===== src/rtl/stack_link_master.sv =====
// Host-side link master driving a stack device over a strobe/ack command port.
// Define STACK_LINK_MASTER_TIMEOUT_EN to abort unanswered commands after TIMEOUT_CYCLES.
module stack_link_master #(
    parameter int unsigned TIMEOUT_CYCLES = 15
) (
    input  logic       clk,
    input  logic       rst_n,
    input  logic       ena,
    input  logic       req_valid,
    output logic       req_ready,
    input  logic [1:0] req_op,
    input  logic [7:0] req_data,
    output logic       rsp_valid,
    input  logic       rsp_ready,
    output logic [7:0] rsp_data,
    output logic       rsp_err,
    output logic [7:0] dev_data_o,
    output logic [1:0] dev_cmd_o,
    output logic       dev_strb_o,
    input  logic [7:0] dev_data_i,
    input  logic       dev_ack_i,
    input  logic       dev_full_i,
    input  logic       dev_empty_i,
    output logic [7:0] txn_count_o
);

    typedef enum logic [1:0] {IDLE, ISSUE, WAIT, DONE} state_t;

    localparam logic [1:0] OP_NOP  = 2'b00;
    localparam logic [1:0] OP_PUSH = 2'b01;

    state_t     r_state, w_state_nx;
    logic [1:0] r_op, w_op_nx;
    logic [7:0] r_data, w_data_nx;
    logic [7:0] r_rsp_data, w_rsp_data_nx;
    logic       r_rsp_err, w_rsp_err_nx;
    logic [7:0] r_cnt, w_cnt_nx;
    logic       w_accept;
    logic       w_reject;

`ifdef STACK_LINK_MASTER_TIMEOUT_EN
    logic [7:0] r_tmo, w_tmo_nx;
`else
    logic       w_unused_tmo;
    assign w_unused_tmo = |8'(TIMEOUT_CYCLES);
`endif

    assign req_ready = rst_n & ena & (r_state == IDLE);
    assign w_accept  = req_valid & req_ready;
    // Refuse commands the device would not be able to honour
    assign w_reject  = ((req_op == OP_PUSH) & dev_full_i) |
                       ((req_op[1] == 1'b1) & dev_empty_i);

    always_comb begin
        w_state_nx    = r_state;
        w_op_nx       = r_op;
        w_data_nx     = r_data;
        w_rsp_data_nx = r_rsp_data;
        w_rsp_err_nx  = r_rsp_err;
        w_cnt_nx      = r_cnt;
`ifdef STACK_LINK_MASTER_TIMEOUT_EN
        w_tmo_nx      = '0;
`endif
        unique case (r_state)
            IDLE: begin
                if (w_accept) begin
                    w_op_nx       = req_op;
                    w_data_nx     = req_data;
                    w_rsp_data_nx = '0;
                    w_rsp_err_nx  = 1'b0;
                    if (req_op == OP_NOP) begin
                        w_state_nx = DONE;
                    end else if (w_reject) begin
                        w_state_nx   = DONE;
                        w_rsp_err_nx = 1'b1;
                    end else begin
                        w_state_nx = ISSUE;
                    end
                end
            end
            ISSUE: w_state_nx = WAIT;
            WAIT: begin
                if (dev_ack_i) begin
                    w_state_nx    = DONE;
                    w_rsp_data_nx = (r_op == OP_PUSH) ? 8'h00 : dev_data_i;
                    w_rsp_err_nx  = 1'b0;
                    w_cnt_nx      = r_cnt + 8'd1;
                end
`ifdef STACK_LINK_MASTER_TIMEOUT_EN
                else if (r_tmo == 8'(TIMEOUT_CYCLES - 1)) begin
                    w_state_nx    = DONE;
                    w_rsp_data_nx = '0;
                    w_rsp_err_nx  = 1'b1;
                end else begin
                    w_tmo_nx = r_tmo + 8'd1;
                end
`endif
            end
            DONE: begin
                if (rsp_ready) begin
                    w_state_nx = IDLE;
                end
            end
            default: w_state_nx = IDLE;
        endcase
    end

    always_ff @(posedge clk or negedge rst_n) begin
        if (!rst_n) begin
            r_state    <= IDLE;
            r_op       <= '0;
            r_data     <= '0;
            r_rsp_data <= '0;
            r_rsp_err  <= 1'b0;
            r_cnt      <= '0;
`ifdef STACK_LINK_MASTER_TIMEOUT_EN
            r_tmo      <= '0;
`endif
        end else begin
            r_state    <= w_state_nx;
            r_op       <= w_op_nx;
            r_data     <= w_data_nx;
            r_rsp_data <= w_rsp_data_nx;
            r_rsp_err  <= w_rsp_err_nx;
            r_cnt      <= w_cnt_nx;
`ifdef STACK_LINK_MASTER_TIMEOUT_EN
            r_tmo      <= w_tmo_nx;
`endif
        end
    end

    // Command lines are only live while the strobe is up
    assign dev_strb_o  = (r_state == ISSUE) | (r_state == WAIT);
    assign dev_cmd_o   = dev_strb_o ? r_op : 2'b00;
    assign dev_data_o  = dev_strb_o ? r_data : 8'h00;
    assign rsp_valid   = (r_state == DONE);
    assign rsp_data    = rsp_valid ? r_rsp_data : 8'h00;
    assign rsp_err     = rsp_valid & r_rsp_err;
    assign txn_count_o = r_cnt;

endmodule


===== config.mk =====
export PLATFORM = ihp-sg13g2
export DESIGN_NAME = stack_link_master
export DESIGN_NICKNAME = d
export VERILOG_FILES = /design/src/rtl/stack_link_master.sv
export SDC_FILE = /design/constraint.sdc
export NUM_CORES = 1
export LEC_CHECK = 0
export ABC_AREA = 1
export BUFFER_PORTS_ARGS = -buffer_cell sg13g2_buf_2
export CAP_MARGIN = 20
export CELL_PAD_IN_SITES_DETAIL_PLACEMENT = 2
export CELL_PAD_IN_SITES_GLOBAL_PLACEMENT = 2
export CORE_UTILIZATION = 31
export CTS_CLUSTER_DIAMETER = 40
export DETAILED_ROUTE_END_ITERATION = 6
export MAX_ROUTING_LAYER = Metal4
export PLACE_DENSITY_LB_ADDON = 0.1
export SYNTH_ARGS = -nofsm -noshare
export SYNTH_HDL_FRONTEND = slang
export SYNTH_SLANG_ARGS = --single-unit

===== constraint.sdc =====
create_clock -name clk -period 1.34 [get_ports clk]
set_clock_uncertainty 0.05 [all_clocks]
set_input_delay 0.268 -clock clk [delete_from_list [all_inputs] [get_ports clk]]
set_output_delay 0.268 -clock clk [all_outputs]
set_load 0.01 [all_outputs]

==> PnR_summary.wiki, run 1 <==
{| class="wikitable"
! Metric !! Value
|-
| Worst-case setup slack after placement || just over 0.1 ns
|-
| Commonest non-fill, non-tap cell in the layout || sg13g2_buf_2
|-
| Result of the run || finished clean
|-
| Leakage power summed over all cells || between 200 and 300 nW
|-
| TNS Setup || 0 ns
|-
| Cell chain of the critical path || xnor2_1 > buf_2 > nor2_1 > buf_2
|-
| Drt initial violations || 10
|-
| Core occupancy in the finished layout || slightly above 40%
|-
| Count of standard-cell rows || 23
|-
| Overall die area || about 15000 µm²
|-
| Main combinational cell family by area after synthesis || simple AND/OR/NAND/NOR gates
|-
| Starting utilization of the core area || 31.99%
|-
| Die extent in x || approximately 120 µm
|-
| CP arrival || a little over 0.9 ns
|-
| Synth-to-layout area growth || 28.29%
|-
| Worst Hold Path Cells || 3
|-
| Rel. slew slack || between 80% and 90%
|-
| Flop and latch count out of synthesis || 29
|-
| Total of max-cap violations || 0
|-
| Critical Path RT || slightly above 1 ns
|-
| Vertical extent of the die || about 120 µm
|-
| Synthesized cell area || between 2000 and 2500 µm²
|-
| Final antenna diode count || 0
|-
| Critical-path maximum fanout || 8
|-
| Classification of the worst setup path || flop to output pin
|-
| Depth of the CTS H-tree || 3
|-
| Post-detailed-route via-to-cell ratio || 5.262
|-
| Most numerous cell on the critical path || sg13g2_buf_2
|-
| Uppermost metal layer occupied by signal nets || Metal4
|-
| Biggest cell delay along the critical path || 0.23 ns
|-
| Number of standard cells after synthesis || roughly 140
|-
| Crit path max-delay cell type || sg13g2_dfrbpq_2
|-
| Multiplexer share of the synthesized area || under 10%
|-
| Port Buffer Count || 55
|-
| XOR/XNOR Fraction of Synth Area || between 4 and 5%
|-
| Cell accounting for the most synthesized area || sg13g2_dfrbpq_1
|-
| Net count reported at finish || between 200 and 250
|-
| Number of buffers inserted during clock tree synthesis || 9
|-
| Min Tclk post-route || 1.231 ns
|-
| DR WL Metal3 || 2331 µm
|-
| Fraction of the yosys area taken by sequential cells || between 50% and 60%
|-
| Cell count after placement || 201
|-
| Tot GR Track Use || 7.563%
|-
| Number of cells on the worst reg-to-reg path || 4
|-
| Unrepaired setup endpoints after global routing || no
|-
| Post-synthesis share of cell area spent on and, or, nand and nor gates || around 25%
|-
| Number of different library cells in the post-synthesis netlist || 22
|-
| 1st-pass router iterations || 3
|-
| Commonest non-fill, non-tap cells in the layout || sg13g2_buf_2, sg13g2_nand2_1, sg13g2_dfrbpq_1
|-
| Worst hold slack after final layout || 0.1713 ns
|-
| CTS tree || done
|-
| Ys Warns || 1
|-
| HPWL after detailed placement || about 4600 µm
|-
| Worst skew pair latency || between 0.2 and 0.25 ns
|-
| Top-area cell type share of the netlist area || 57.83%
|-
| Non-filler instance count after layout || about 210
|-
| Pins over their fanout limit || 0
|-
| Vias after detailed routing || between 1000 and 1500
|-
| Initial antenna violation count || 0
|-
| Clock tree buffer depth || 2
|-
| Routed wire length per instance || about 27 µm
|-
| Startpoint type of the worst setup path || flop
|-
| DRT Metal2 WL || 3384 µm
|-
| Worst setup slack after layout || about 0.11 ns
|-
| Final clock period utilization by the worst path || between 90% and 100%
|-
| Residual DRC || 0
|-
| Tap cell instance count || 0
|-
| Clock transition time at the flip-flop clock pins of the worst setup and hold paths || around 0.040 ns
|-
| Vias in the first global route || between 1000 and 1500
|-
| Min-Delay Path Class || primary input to flop
|-
| Synthesized area divided by synthesized cell count || 17.42 µm²
|-
| Core area || around 7700 µm²
|-
| Setup Viol. Count Final || 0
|-
| Slew at the pin closest to its max-slew limit || between 0.2 and 0.3 ns
|-
| Power Dens Cells || 1082 nW/µm²
|-
| Overflow after GRT || 0
|-
| Final Wtd Congestion || about 0.63
|-
| Fraction of the mapped netlist area in compound gates || ~3.5%
|-
| Share of cells above drive strength 1 || about 34%
|-
| Remaining antenna violation count || 0
|-
| Clock sink count || 29
|-
| Levels on crit path || 4
|-
| Global-route wire length before repair || 8949 µm
|-
| Max Freq || around 800 MHz
|-
| Worst setup EP type || output pin
|-
| Maximum number of pins on one net before global-route repair || 9
|-
| Syn_nets || 167
|-
| Count of final max-slew check failures || 0
|-
| Cell at the root of the clock tree || sg13g2_buf_4
|-
| Largest vdd supply drop || between 10000 and 15000 µV
|-
| Number of endpoints with negative hold slack in the final report || 0
|-
| Total buffers and inverters traversed by the critical path || 2
|-
| Worst path top cell family by delay || buffers and inverters
|-
| Synth top area cells || sg13g2_dfrbpq_1, sg13g2_nand2_1, sg13g2_nor2b_1, sg13g2_mux2_1, sg13g2_nor2_1
|-
| Sum of routed wire length over all layers || 5722 µm
|-
| Ports || 56
|-
| Metal4 routed WL || 6 µm
|-
| Number of buffers inserted for hold repair after clock tree synthesis || 0
|}
cells in the mapped netlist:
| cell | instances |
|---|---|
| sg13g2_a21oi_1 | 5 |
| sg13g2_nor2_1 | 11 |
| sg13g2_xnor2_1 | 5 |
| sg13g2_buf_1 | 1 |
| sg13g2_xor2_1 | 2 |
| sg13g2_inv_1 | 10 |
| sg13g2_nor3_1 | 2 |
| sg13g2_buf_2 | 1 |
| sg13g2_dfrbpq_1 | 29 |
| sg13g2_nor2b_1 | 19 |
| sg13g2_nand4_1 | 2 |
| sg13g2_o21ai_1 | 3 |
| sg13g2_inv_4 | 1 |
| sg13g2_mux2_1 | 8 |
| sg13g2_buf_4 | 1 |
| sg13g2_nand3_1 | 2 |
| sg13g2_nand2_1 | 33 |
| sg13g2_nand2b_1 | 1 |
| sg13g2_nand3b_1 | 2 |
| sg13g2_a21oi_2 | 1 |
| sg13g2_nand2_2 | 1 |
| sg13g2_nor2_2 | 1 |
sequential cells by signal (all words and copies together), names as in the netlist:
register     cells
r_rsp_data       8
r_data           8
r_rsp_err        1
r_op             2
r_state          2
txn_count_o      8
cell type report:
| class | count | area, µm² |
|---|---|---|
| Clock buffer | 9 | 130.6 |
| Sequential cell | 29 | 1422 |
| Fill cell | 525 | 4527 |
| Timing Repair Buffer | 64 | 573.4 |
| Inverter | 11 | 65.32 |
| Multi-Input combinational cell | 98 | 943.5 |
| Clock inverter | 3 | 16.33 |
where the power goes:
part | switching, mW | internal, mW | total (mW)
sequential | 0.166 | 1.69 | 1.85
combinational | 0.553 | 0.531 | 1.08
clock | 0.219 | 0.252 | 0.471
worst paths after layout:
path | startpoint | to | slack [ns]
max in group asynchronous | rst_n | r_data[5]$_DFFE_PN0P_ | 0.51
hold / removal | dev_data_i[7] | r_rsp_data[7]$_DFFE_PN0P_ | 0.17
min in group asynchronous | rst_n | r_rsp_data[3]$_DFFE_PN0P_ | 0.40
setup reg to reg | r_state[1]$_DFFE_PN0P_ | txn_count_o[6]$_DFFE_PN0P_ | 0.21
setup / recovery | r_state[0]$_DFFE_PN0P_ | dev_cmd_o[0] | 0.11
hold reg to reg | txn_count_o[7]$_DFFE_PN0P_ | txn_count_o[7]$_DFFE_PN0P_ | 0.23
tightest hold or removal path: cells and delay by family:
family | cells | cell delay [ns]
buf+inv | 1 | 0.06
simple gates | 2 | 0.07
stage by stage:
step                cell area [µm²]  total power [mW]
detailed placement             2992             2.971
floorplan                      2457             2.448
global route                   3152             3.637
CTS                            3150             3.467
finish                         3152             3.409
global placement               2992             2.911
timing repair:
| item | 4_1_cts | 5_1_grt |
|---|---|---|
| cloned | 0 | 0 |
| setup endpoints to repair | 13 | 15 |
| pin swaps | 1 | 0 |
| resized for setup | 1 | 1 |
| setup buffers | 1 | 0 |
per-layer routing:
| metal | GRT usage (%) | up-vias |
|---|---|---|
| Metal1 | - | 613 |
| Metal2 | 15.12 | 511 |
| Metal3 | 7.571 | 2 |
| Metal4 | 0 | 0 |
| Metal5 | - | - |
cells by family after synthesis:
group,after synthesis
simple gates,74
compound gates,9
xor+xnor,7
mux,8
buf+inv,14
flops,29
(Power assumes the default switching activity.)
==> inputs of run 2 (changes only) <==
--- a/config.mk
+++ b/config.mk
@@ -8,9 +8,9 @@
 export ABC_AREA = 1
 export BUFFER_PORTS_ARGS = -buffer_cell sg13g2_buf_2
 export CAP_MARGIN = 20
-export CELL_PAD_IN_SITES_DETAIL_PLACEMENT = 2
-export CELL_PAD_IN_SITES_GLOBAL_PLACEMENT = 2
-export CORE_UTILIZATION = 31
+export CELL_PAD_IN_SITES_DETAIL_PLACEMENT = 0
+export CELL_PAD_IN_SITES_GLOBAL_PLACEMENT = 1
+export CORE_UTILIZATION = 38
 export CTS_CLUSTER_DIAMETER = 40
 export DETAILED_ROUTE_END_ITERATION = 6
 export MAX_ROUTING_LAYER = Metal4
==> PnR_summary.wiki, run 2 (synthesis results as in run 1) <==
{| class="wikitable"
! Metric !! Value
|-
| Commonest non-fill, non-tap cells in the layout || sg13g2_buf_2, sg13g2_nand2_1, sg13g2_dfrbpq_1
|-
| Tot GR Track Use || 7.713% (+0.15 points)
|-
| CTS tree || done
|-
| Worst setup EP type || output pin
|-
| Remaining antenna violation count || 0 (unchanged)
|-
| Number of endpoints with negative hold slack in the final report || 0 (unchanged)
|-
| 1st-pass router iterations || 4 (+1)
|-
| Commonest non-fill, non-tap cell in the layout || sg13g2_buf_2
|-
| Clock sink count || 29 (unchanged)
|-
| Area of the multi-input gates || 939.9 µm² (-0.38%)
|-
| Slew at the pin closest to its max-slew limit || 0.2633 ns (+0.009937 ns)
|-
| Hold Startpoint || dev_data_i[4]
|-
| Final antenna diode count || 0 (unchanged)
|-
| Sum of routed wire length over all layers || 4802 µm (-16%)
|-
| Initial antenna violation count || 0 (unchanged)
|-
| TNS Setup || 0 ns (unchanged)
|-
| Classification of the worst setup path || flop to output pin
|-
| Final clock period utilization by the worst path || 94.70% (+2.9 points)
|-
| Setup Viol. Count Final || 0 (unchanged)
|-
| Min-Delay Path Class || primary input to flop
|-
| Largest vdd supply drop || 14580 µV (+24%)
|-
| Rel. slew slack || 89.50% (-0.40 points)
|-
| Vias after detailed routing || 1097 (-2.6%)
|-
| Number of cells on the worst reg-to-reg path || 7 (+3)
|-
| Power Dens Cells || 1067 nW/µm² (-1.4%)
|-
| Vias in the first global route || 1263 (-2.2%)
|-
| Clock transition time at the flip-flop clock pins of the worst setup and hold paths || 0.04 ns (about the same)
|-
| Storage element area || 1421 µm² (-0.13%)
|-
| Max Freq || 788.0 MHz (-3.0%)
|-
| Hold Path End || r_rsp_data[4]$_DFFE_PN0P_
|-
| Port Buffer Count || 55 (unchanged)
|-
| Post-detailed-route via-to-cell ratio || 5.102 (-3.0%)
|-
| Critical-path maximum fanout || 8 (unchanged)
|-
| Residual DRC || 0 (unchanged)
|-
| Startpoint type of the worst setup path || flop
|-
| Core area || 6024 µm² (-22%)
|-
| Total of max-cap violations || 0 (unchanged)
|-
| Clock tree buffer depth || 2 (unchanged)
|-
| Min Tclk post-route || 1.269 ns (+0.03833 ns)
|-
| Tap cell instance count || 0 (unchanged)
|-
| Reg2reg start || r_state[0]$_DFFE_PN0P_
|-
| Number of buffers inserted during clock tree synthesis || 9 (unchanged)
|-
| Share of cells above drive strength 1 || 33.95% (+0.31 points)
|-
| Worst skew pair latency || 0.22 ns (about the same)
|-
| Worst Hold Path Cells || 3 (unchanged)
|-
| Critical Path RT || 1.02 ns (about the same)
|-
| FF-to-FF End || r_data[2]$_DFFE_PN0P_
|-
| Synth-to-layout area growth || 28.80%
|-
| Count of standard-cell rows || 20 (-13%)
|-
| Final Wtd Congestion || 0.6300 (-0.77%)
|-
| Vertical extent of the die || 115.4 µm (-6.9%)
|-
| Global-route wire length before repair || 7934 µm (-11%)
|-
| Count of final max-slew check failures || 0 (unchanged)
|-
| Filler cell count || 365 (-30%)
|-
| Worst setup slack after layout || 0.07101 ns (-0.03833 ns)
|-
| Leakage power summed over all cells || 192.4 nW (-34%)
|-
| Non-filler instance count after layout || 215 (+0.47%)
|-
| Overall die area || 13320 µm² (-13%)
|-
| Maximum number of pins on one net before global-route repair || 9 (unchanged)
|-
| CP arrival || 0.95 ns (+0.04 ns)
|-
| Unrepaired setup endpoints after global routing || no
|-
| Cell at the root of the clock tree || sg13g2_buf_4
|-
| Slack of the worst reg-to-reg path || 0.16 ns (-0.05 ns)
|-
| Ports || 56 (unchanged)
|-
| HPWL after detailed placement || 3884 µm (-16%)
|-
| Die extent in x || 115.4 µm (-6.9%)
|-
| Routed wire length per instance || 22.33 µm (-16%)
|-
| Drt initial violations || 29 (+19)
|-
| Depth of the CTS H-tree || 3 (unchanged)
|-
| Cell count after placement || 202 (+0.50%)
|-
| Overflow after GRT || 0 (unchanged)
|-
| Net count reported at finish || 240 (+0.42%)
|-
| Pins over their fanout limit || 0 (unchanged)
|-
| Worst-case setup slack after placement || 0.1329 ns (+0.02947 ns)
|-
| Result of the run || finished clean
|-
| Starting utilization of the core area || 40.78% (+8.8 points)
|}
## run 2: how the worst max path moves through the flow
stage | startpoint | to | depth (start not counted)
after floorplan | dev_ack_i | txn_count_o[6]$_DFFE_PN0P_ | 4
after detailed placement | dev_ack_i | txn_count_o[6]$_DFFE_PN0P_ | 5
final | r_state[0]$_DFFE_PN0P_ | rsp_data[0] | 5
after CTS | r_state[0]$_DFFE_PN0P_ | rsp_data[0] | 5
after global routing | r_state[0]$_DFFE_PN0P_ | rsp_data[6] | 5
after global placement | dev_ack_i | txn_count_o[6]$_DFFE_PN0P_ | 5
## run 2: critical path, stage by stage, from the launching register on
cell	delay, ns
sg13g2_dfrbpq_1	0.23
sg13g2_buf_2	0.12
sg13g2_nand2_1	0.10
sg13g2_buf_4	0.12
sg13g2_nor2b_1	0.07
sg13g2_buf_2	0.10
## run 2: stage by stage
step / util, % / hold WS [ns] / power, mW / instance area (µm²)
finish: 52.53 / 0.1648 / 3.376 / 3164
global placement: 49.79 / 0.2201 / 2.905 / 2999
detailed placement: 49.79 / 0.2226 / 2.925 / 2999
CTS: 52.41 / 0.1542 / 3.415 / 3157
global route: 52.53 / 0.1479 / 3.604 / 3164
floorplan: - / 0.2133 / 2.448 / 2457
## run 2: timing repair
item | 4_1_cts | 5_1_grt
cloned | 0 | 0
hold buffers | 0 | 0
setup buffers | 1 | 0
pin swaps | 1 | 0
gates resized for setup | 1 | 2
endpoints found under the setup margin | 14 | 8
## run 2: layout make-up
class / instances / share of cell area, %
clock buffers: 9 / 4.128
clock inverters: 3 / 0.5161
inverters: 11 / 2.064
multi-input cells: 98 / 29.70
flip-flops and latches: 29 / 44.90
repair buffers: 65 / 18.69
## run 2: per-layer routing
layer | wire length, µm | share of wire, % | global-route usage [%]
Metal2 | 2568 | 53 | 13.13
Metal3 | 2215 | 46 | 9.431
Metal4 | 18 | 0.37 | 0
Metal5 | 0 | 0 | -
## run 2: power by group
group	internal (mW)	switching, mW	total, mW
Sequential	1.69	0.147	1.83
Clock	0.251	0.201	0.453
Combinational	0.552	0.538	1.09
Total	2.49	0.886	3.38
==> inputs of run 3 (changes only) <==
--- a/config.mk
+++ b/config.mk
@@ -5,12 +5,11 @@
 export SDC_FILE = /design/constraint.sdc
 export NUM_CORES = 1
 export LEC_CHECK = 0
-export ABC_AREA = 1
 export BUFFER_PORTS_ARGS = -buffer_cell sg13g2_buf_2
 export CAP_MARGIN = 20
 export CELL_PAD_IN_SITES_DETAIL_PLACEMENT = 0
 export CELL_PAD_IN_SITES_GLOBAL_PLACEMENT = 1
-export CORE_UTILIZATION = 38
+export CORE_UTILIZATION = 39
 export CTS_CLUSTER_DIAMETER = 40
 export DETAILED_ROUTE_END_ITERATION = 6
 export MAX_ROUTING_LAYER = Metal4
==> PnR_summary.wiki, run 3 <==
{| class="wikitable"
! Metric !! Value
|-
| Result of the run || finished clean
|-
| Synth-to-layout area growth || 25.52%
|-
| HPWL after detailed placement || 3823 µm (-1.6%)
|-
| Leakage power summed over all cells || 197.8 nW (+2.9%)
|-
| Commonest non-fill, non-tap cell in the layout || sg13g2_buf_2
|-
| Critical Path RT || 1.02 ns (about the same)
|-
| Net switching power || 0.8120 mW (-8.4%)
|-
| Ys Warns || 1 (unchanged)
|-
| DR WL Metal3 || 2310 µm (+4.3%)
|-
| Net count reported at finish || 223 (-7.1%)
|-
| Final Wtd Congestion || 0.6494 (+3.1%)
|-
| Worst setup slack after layout || 0.1189 ns (+0.04794 ns)
|-
| Clock sink count || 29 (unchanged)
|-
| Pins over their fanout limit || 0 (unchanged)
|-
| Synthesized cell area || 2517 µm² (+2.4%)
|-
| Largest vdd supply drop || 6812 µV (-53%)
|-
| CTS tree || done
|-
| Tot GR Track Use || 7.294% (-0.42 points)
|-
| Cell accounting for the most synthesized area || sg13g2_dfrbpq_1
|-
| Min-Delay Path Class || primary input to flop
|-
| Biggest cell delay along the critical path || 0.21 ns (-0.02 ns)
|-
| Commonest non-fill, non-tap cells in the layout || sg13g2_buf_2, sg13g2_and2_1, sg13g2_dfrbpq_1
|-
| 1st-pass router iterations || 4 (unchanged)
|-
| Port Buffer Count || 55 (unchanged)
|-
| Count of standard-cell rows || 20 (unchanged)
|-
| Worst-case setup slack after placement || 0.09839 ns (-0.03455 ns)
|-
| Clock tree buffer depth || 2 (unchanged)
|-
| TNS Setup || 0 ns (unchanged)
|-
| Number of buffers inserted for hold repair after clock tree synthesis || 0 (unchanged)
|-
| DRT Metal2 WL || 2446 µm (-4.8%)
|-
| Setup Viol. Count Final || 0 (unchanged)
|-
| Slew at the pin closest to its max-slew limit || 0.2748 ns (+0.01154 ns)
|-
| Synthesized area divided by synthesized cell count || 20.13 µm² (+16%)
|-
| Flop and latch count out of synthesis || 29 (unchanged)
|-
| Total of max-cap violations || 0 (unchanged)
|-
| Unrepaired setup endpoints after global routing || no
|-
| Crit path max-delay cell type || sg13g2_dfrbpq_2
|-
| Global-route wire length before repair || 7380 µm (-7.0%)
|-
| Cell Int Power || 2.482 mW (-0.30%)
|-
| Routed wire length per instance || 24.03 µm (+7.6%)
|-
| Vias after detailed routing || 1032 (-5.9%)
|-
| Post-detailed-route via-to-cell ratio || 5.212 (+2.2%)
|-
| Clock network fraction of design power || 14.0% (+0.6 points)
|-
| Drt initial violations || 42 (+45%)
|-
| Overflow after GRT || 0 (unchanged)
|-
| Synth top area cells || sg13g2_dfrbpq_1, sg13g2_and2_1, sg13g2_a21o_1, sg13g2_mux2_1, sg13g2_mux2_2
|-
| Worst hold slack after final layout || 0.1909 ns (+0.02604 ns)
|-
| Top-area cell type share of the netlist area || 56.45% (-1.4 points)
|-
| Number of endpoints with negative hold slack in the final report || 0 (unchanged)
|-
| Non-filler instance count after layout || 198 (-7.9%)
|-
| Max Freq || 819.0 MHz (+3.9%)
|-
| Remaining antenna violation count || 0 (unchanged)
|-
| Startpoint type of the worst setup path || flop
|-
| Rel. slew slack || 89.04% (-0.46 points)
|-
| Depth of the CTS H-tree || 3 (unchanged)
|-
| Metal4 routed WL || 0 µm (-100%)
|-
| Filler cell count || 345 (-5.5%)
|-
| Sum of routed wire length over all layers || 4757 µm (-0.94%)
|-
| Die extent in x || 115.3 µm (about the same)
|-
| Count of final max-slew check failures || 0 (unchanged)
|-
| Number of different library cells in the post-synthesis netlist || 24 (+9.1%)
|-
| Sequential share of power || 55.4% (+1.1 points)
|-
| Overall die area || 13300 µm² (-0.13%)
|-
| Power Dens Cells || 1043 nW/µm² (-2.3%)
|-
| Fraction of power consumed by combinational cells || 30.5% (-1.8 points)
|-
| Vertical extent of the die || 115.3 µm (about the same)
|-
| Cell count after placement || 184 (-8.9%)
|-
| Classification of the worst setup path || flop to output pin
|-
| Number of standard cells after synthesis || 125 (-11%)
|-
| Initial antenna violation count || 0 (unchanged)
|-
| Critical-path maximum fanout || 6 (-2)
|-
| Share of cells above drive strength 1 || 39.39% (+5.4 points)
|-
| Ranking of synthesized cells by instance count || sg13g2_and2_1, sg13g2_dfrbpq_1, sg13g2_a21o_1, sg13g2_nand2_1
|-
| Total design power || 3.294 mW (-2.4%)
|-
| Vias in the first global route || 1159 (-8.2%)
|-
| Cell at the root of the clock tree || sg13g2_buf_4
|-
| Switching Share || 24.65% (-1.6 points)
|-
| Maximum number of pins on one net before global-route repair || 9 (unchanged)
|-
| Starting utilization of the core area || 41.78% (+0.99 points)
|-
| Residual DRC || 0 (unchanged)
|-
| Min Tclk post-route || 1.221 ns (-0.04794 ns)
|-
| Number of buffers inserted during clock tree synthesis || 9 (unchanged)
|-
| Cell chain of the critical path || and2_2 > buf_1 > and2_1 > buf_2
|-
| Final antenna diode count || 0 (unchanged)
|-
| Final clock period utilization by the worst path || 91.12% (-3.6 points)
|-
| Worst setup EP type || output pin
|-
| Clock transition time at the flip-flop clock pins of the worst setup and hold paths || 0.04 ns (about the same)
|-
| Tap cell instance count || 0 (unchanged)
|-
| Ports || 56 (unchanged)
|-
| Syn_nets || 151 (-9.6%)
|-
| Core area || 6024 µm² (unchanged)
|-
| Fraction of the yosys area taken by sequential cells || 56.45% (-1.4 points)
|-
| CP arrival || 0.90 ns (-0.05 ns)
|-
| Worst skew pair latency || 0.22 ns (about the same)
|-
| Most common flop cell mapped by yosys || sg13g2_dfrbpq_1
|}
[run 3: cell types whose count changed in the layout (fill, tap and decap cells not counted), moves of 7 or more]
cell,previous run,this run
sg13g2_nor2b_1,19,1
sg13g2_and2_1,0,28
sg13g2_nor2_1,11,4
sg13g2_nand2_1,33,9
sg13g2_a21o_1,0,9
sg13g2_inv_1,13,5
[run 3: area by class of cell]
class / instances / area, µm² / area share (%)
Clock buffer: 9 / 130.6 / 4.136
Multi-Input combinational cell: 88 / 987.0 / 31.25
Timing Repair Buffer: 67 / 589.7 / 18.67
Clock inverter: 3 / 16.33 / 0.5169
Inverter: 2 / 10.89 / 0.3446
Sequential cell: 29 / 1424 / 45.09
[run 3: per-stage QoR]
| stage | util [%] | instance area (µm²) |
|---|---|---|
| 3_5_place_dp | 49.64 | 2990 |
| 3_3_place_gp | 49.64 | 2990 |
| 6_report | 52.44 | 3159 |
| 2_1_floorplan | - | 2517 |
| 5_1_grt | 52.44 | 3159 |
| 4_1_cts | 52.26 | 3148 |
[run 3: worst max-delay path: cells and delay by family (launching register included)]
kind | cells | cell delay [ns]
AND/OR/NAND/NOR | 2 | 0.26
buffers and inverters | 2 | 0.21
flip-flops | 1 | 0.21
[run 3: power groups by stage]
stage                     registers [mW]  clock network (mW)  logic (mW)
after floorplan                     1.80                   0       0.649
after global placement              1.83                   0       0.980
after detailed placement            1.84                   0       0.994
after CTS                           1.83               0.476        1.02
after global routing                1.86               0.516        1.13
final                               1.83               0.462        1.01
[run 3: cell families (layout without fill, tap and decap cells)]
logic type      count (synthesis)  after routing  share of synthesized area (%)
compound gates                 16             16                          7.353
flops                          29             29                          56.45
simple gates                   54             54                          19.83
xor+xnor                        9              9                          5.191
mux                             9              9                          6.777
buf+inv                         8             81                          4.398
[run 3: worst paths after layout]
| path | startpoint | to | slack [ns] | cells after the start |
|---|---|---|---|---|
| max | r_state[0]$_DFFE_PN0P_ | rsp_data[4] | 0.12 | 4 |
| min | req_data[2] | r_data[2]$_DFFE_PN0P_ | 0.19 | 2 |
| max reg2reg | r_state[0]$_DFFE_PN0P_ | r_rsp_data[2]$_DFFE_PN0P_ | 0.24 | 4 |
| min reg2reg | txn_count_o[7]$_DFFE_PN0P_ | txn_count_o[7]$_DFFE_PN0P_ | 0.23 | 1 |
| max in group asynchronous | rst_n | txn_count_o[1]$_DFFE_PN0P_ | 0.49 | 3 |
| min in group asynchronous | rst_n | r_rsp_data[2]$_DFFE_PN0P_ | 0.22 | 1 |
[run 3: what timing repair did]
| action | in CTS | in global routing |
|---|---|---|
| cloned | 0 | 0 |
| setup endpoints to repair | 11 | 14 |
| pin swaps | 1 | 1 |
| resized for setup | 2 | 2 |
| hold endpoints to repair | 0 | 0 |
| setup buffers | 1 | 1 |
[run 3: routing by layer]
layer / GRT usage, % / vias up / part of all wire (%)
Metal5: - / - / 0
Metal4: 0 / 0 / 0
Metal3: 8.541 / 0 / 49
Metal2: 12.92 / 454 / 51
Metal1: - / 578 / -
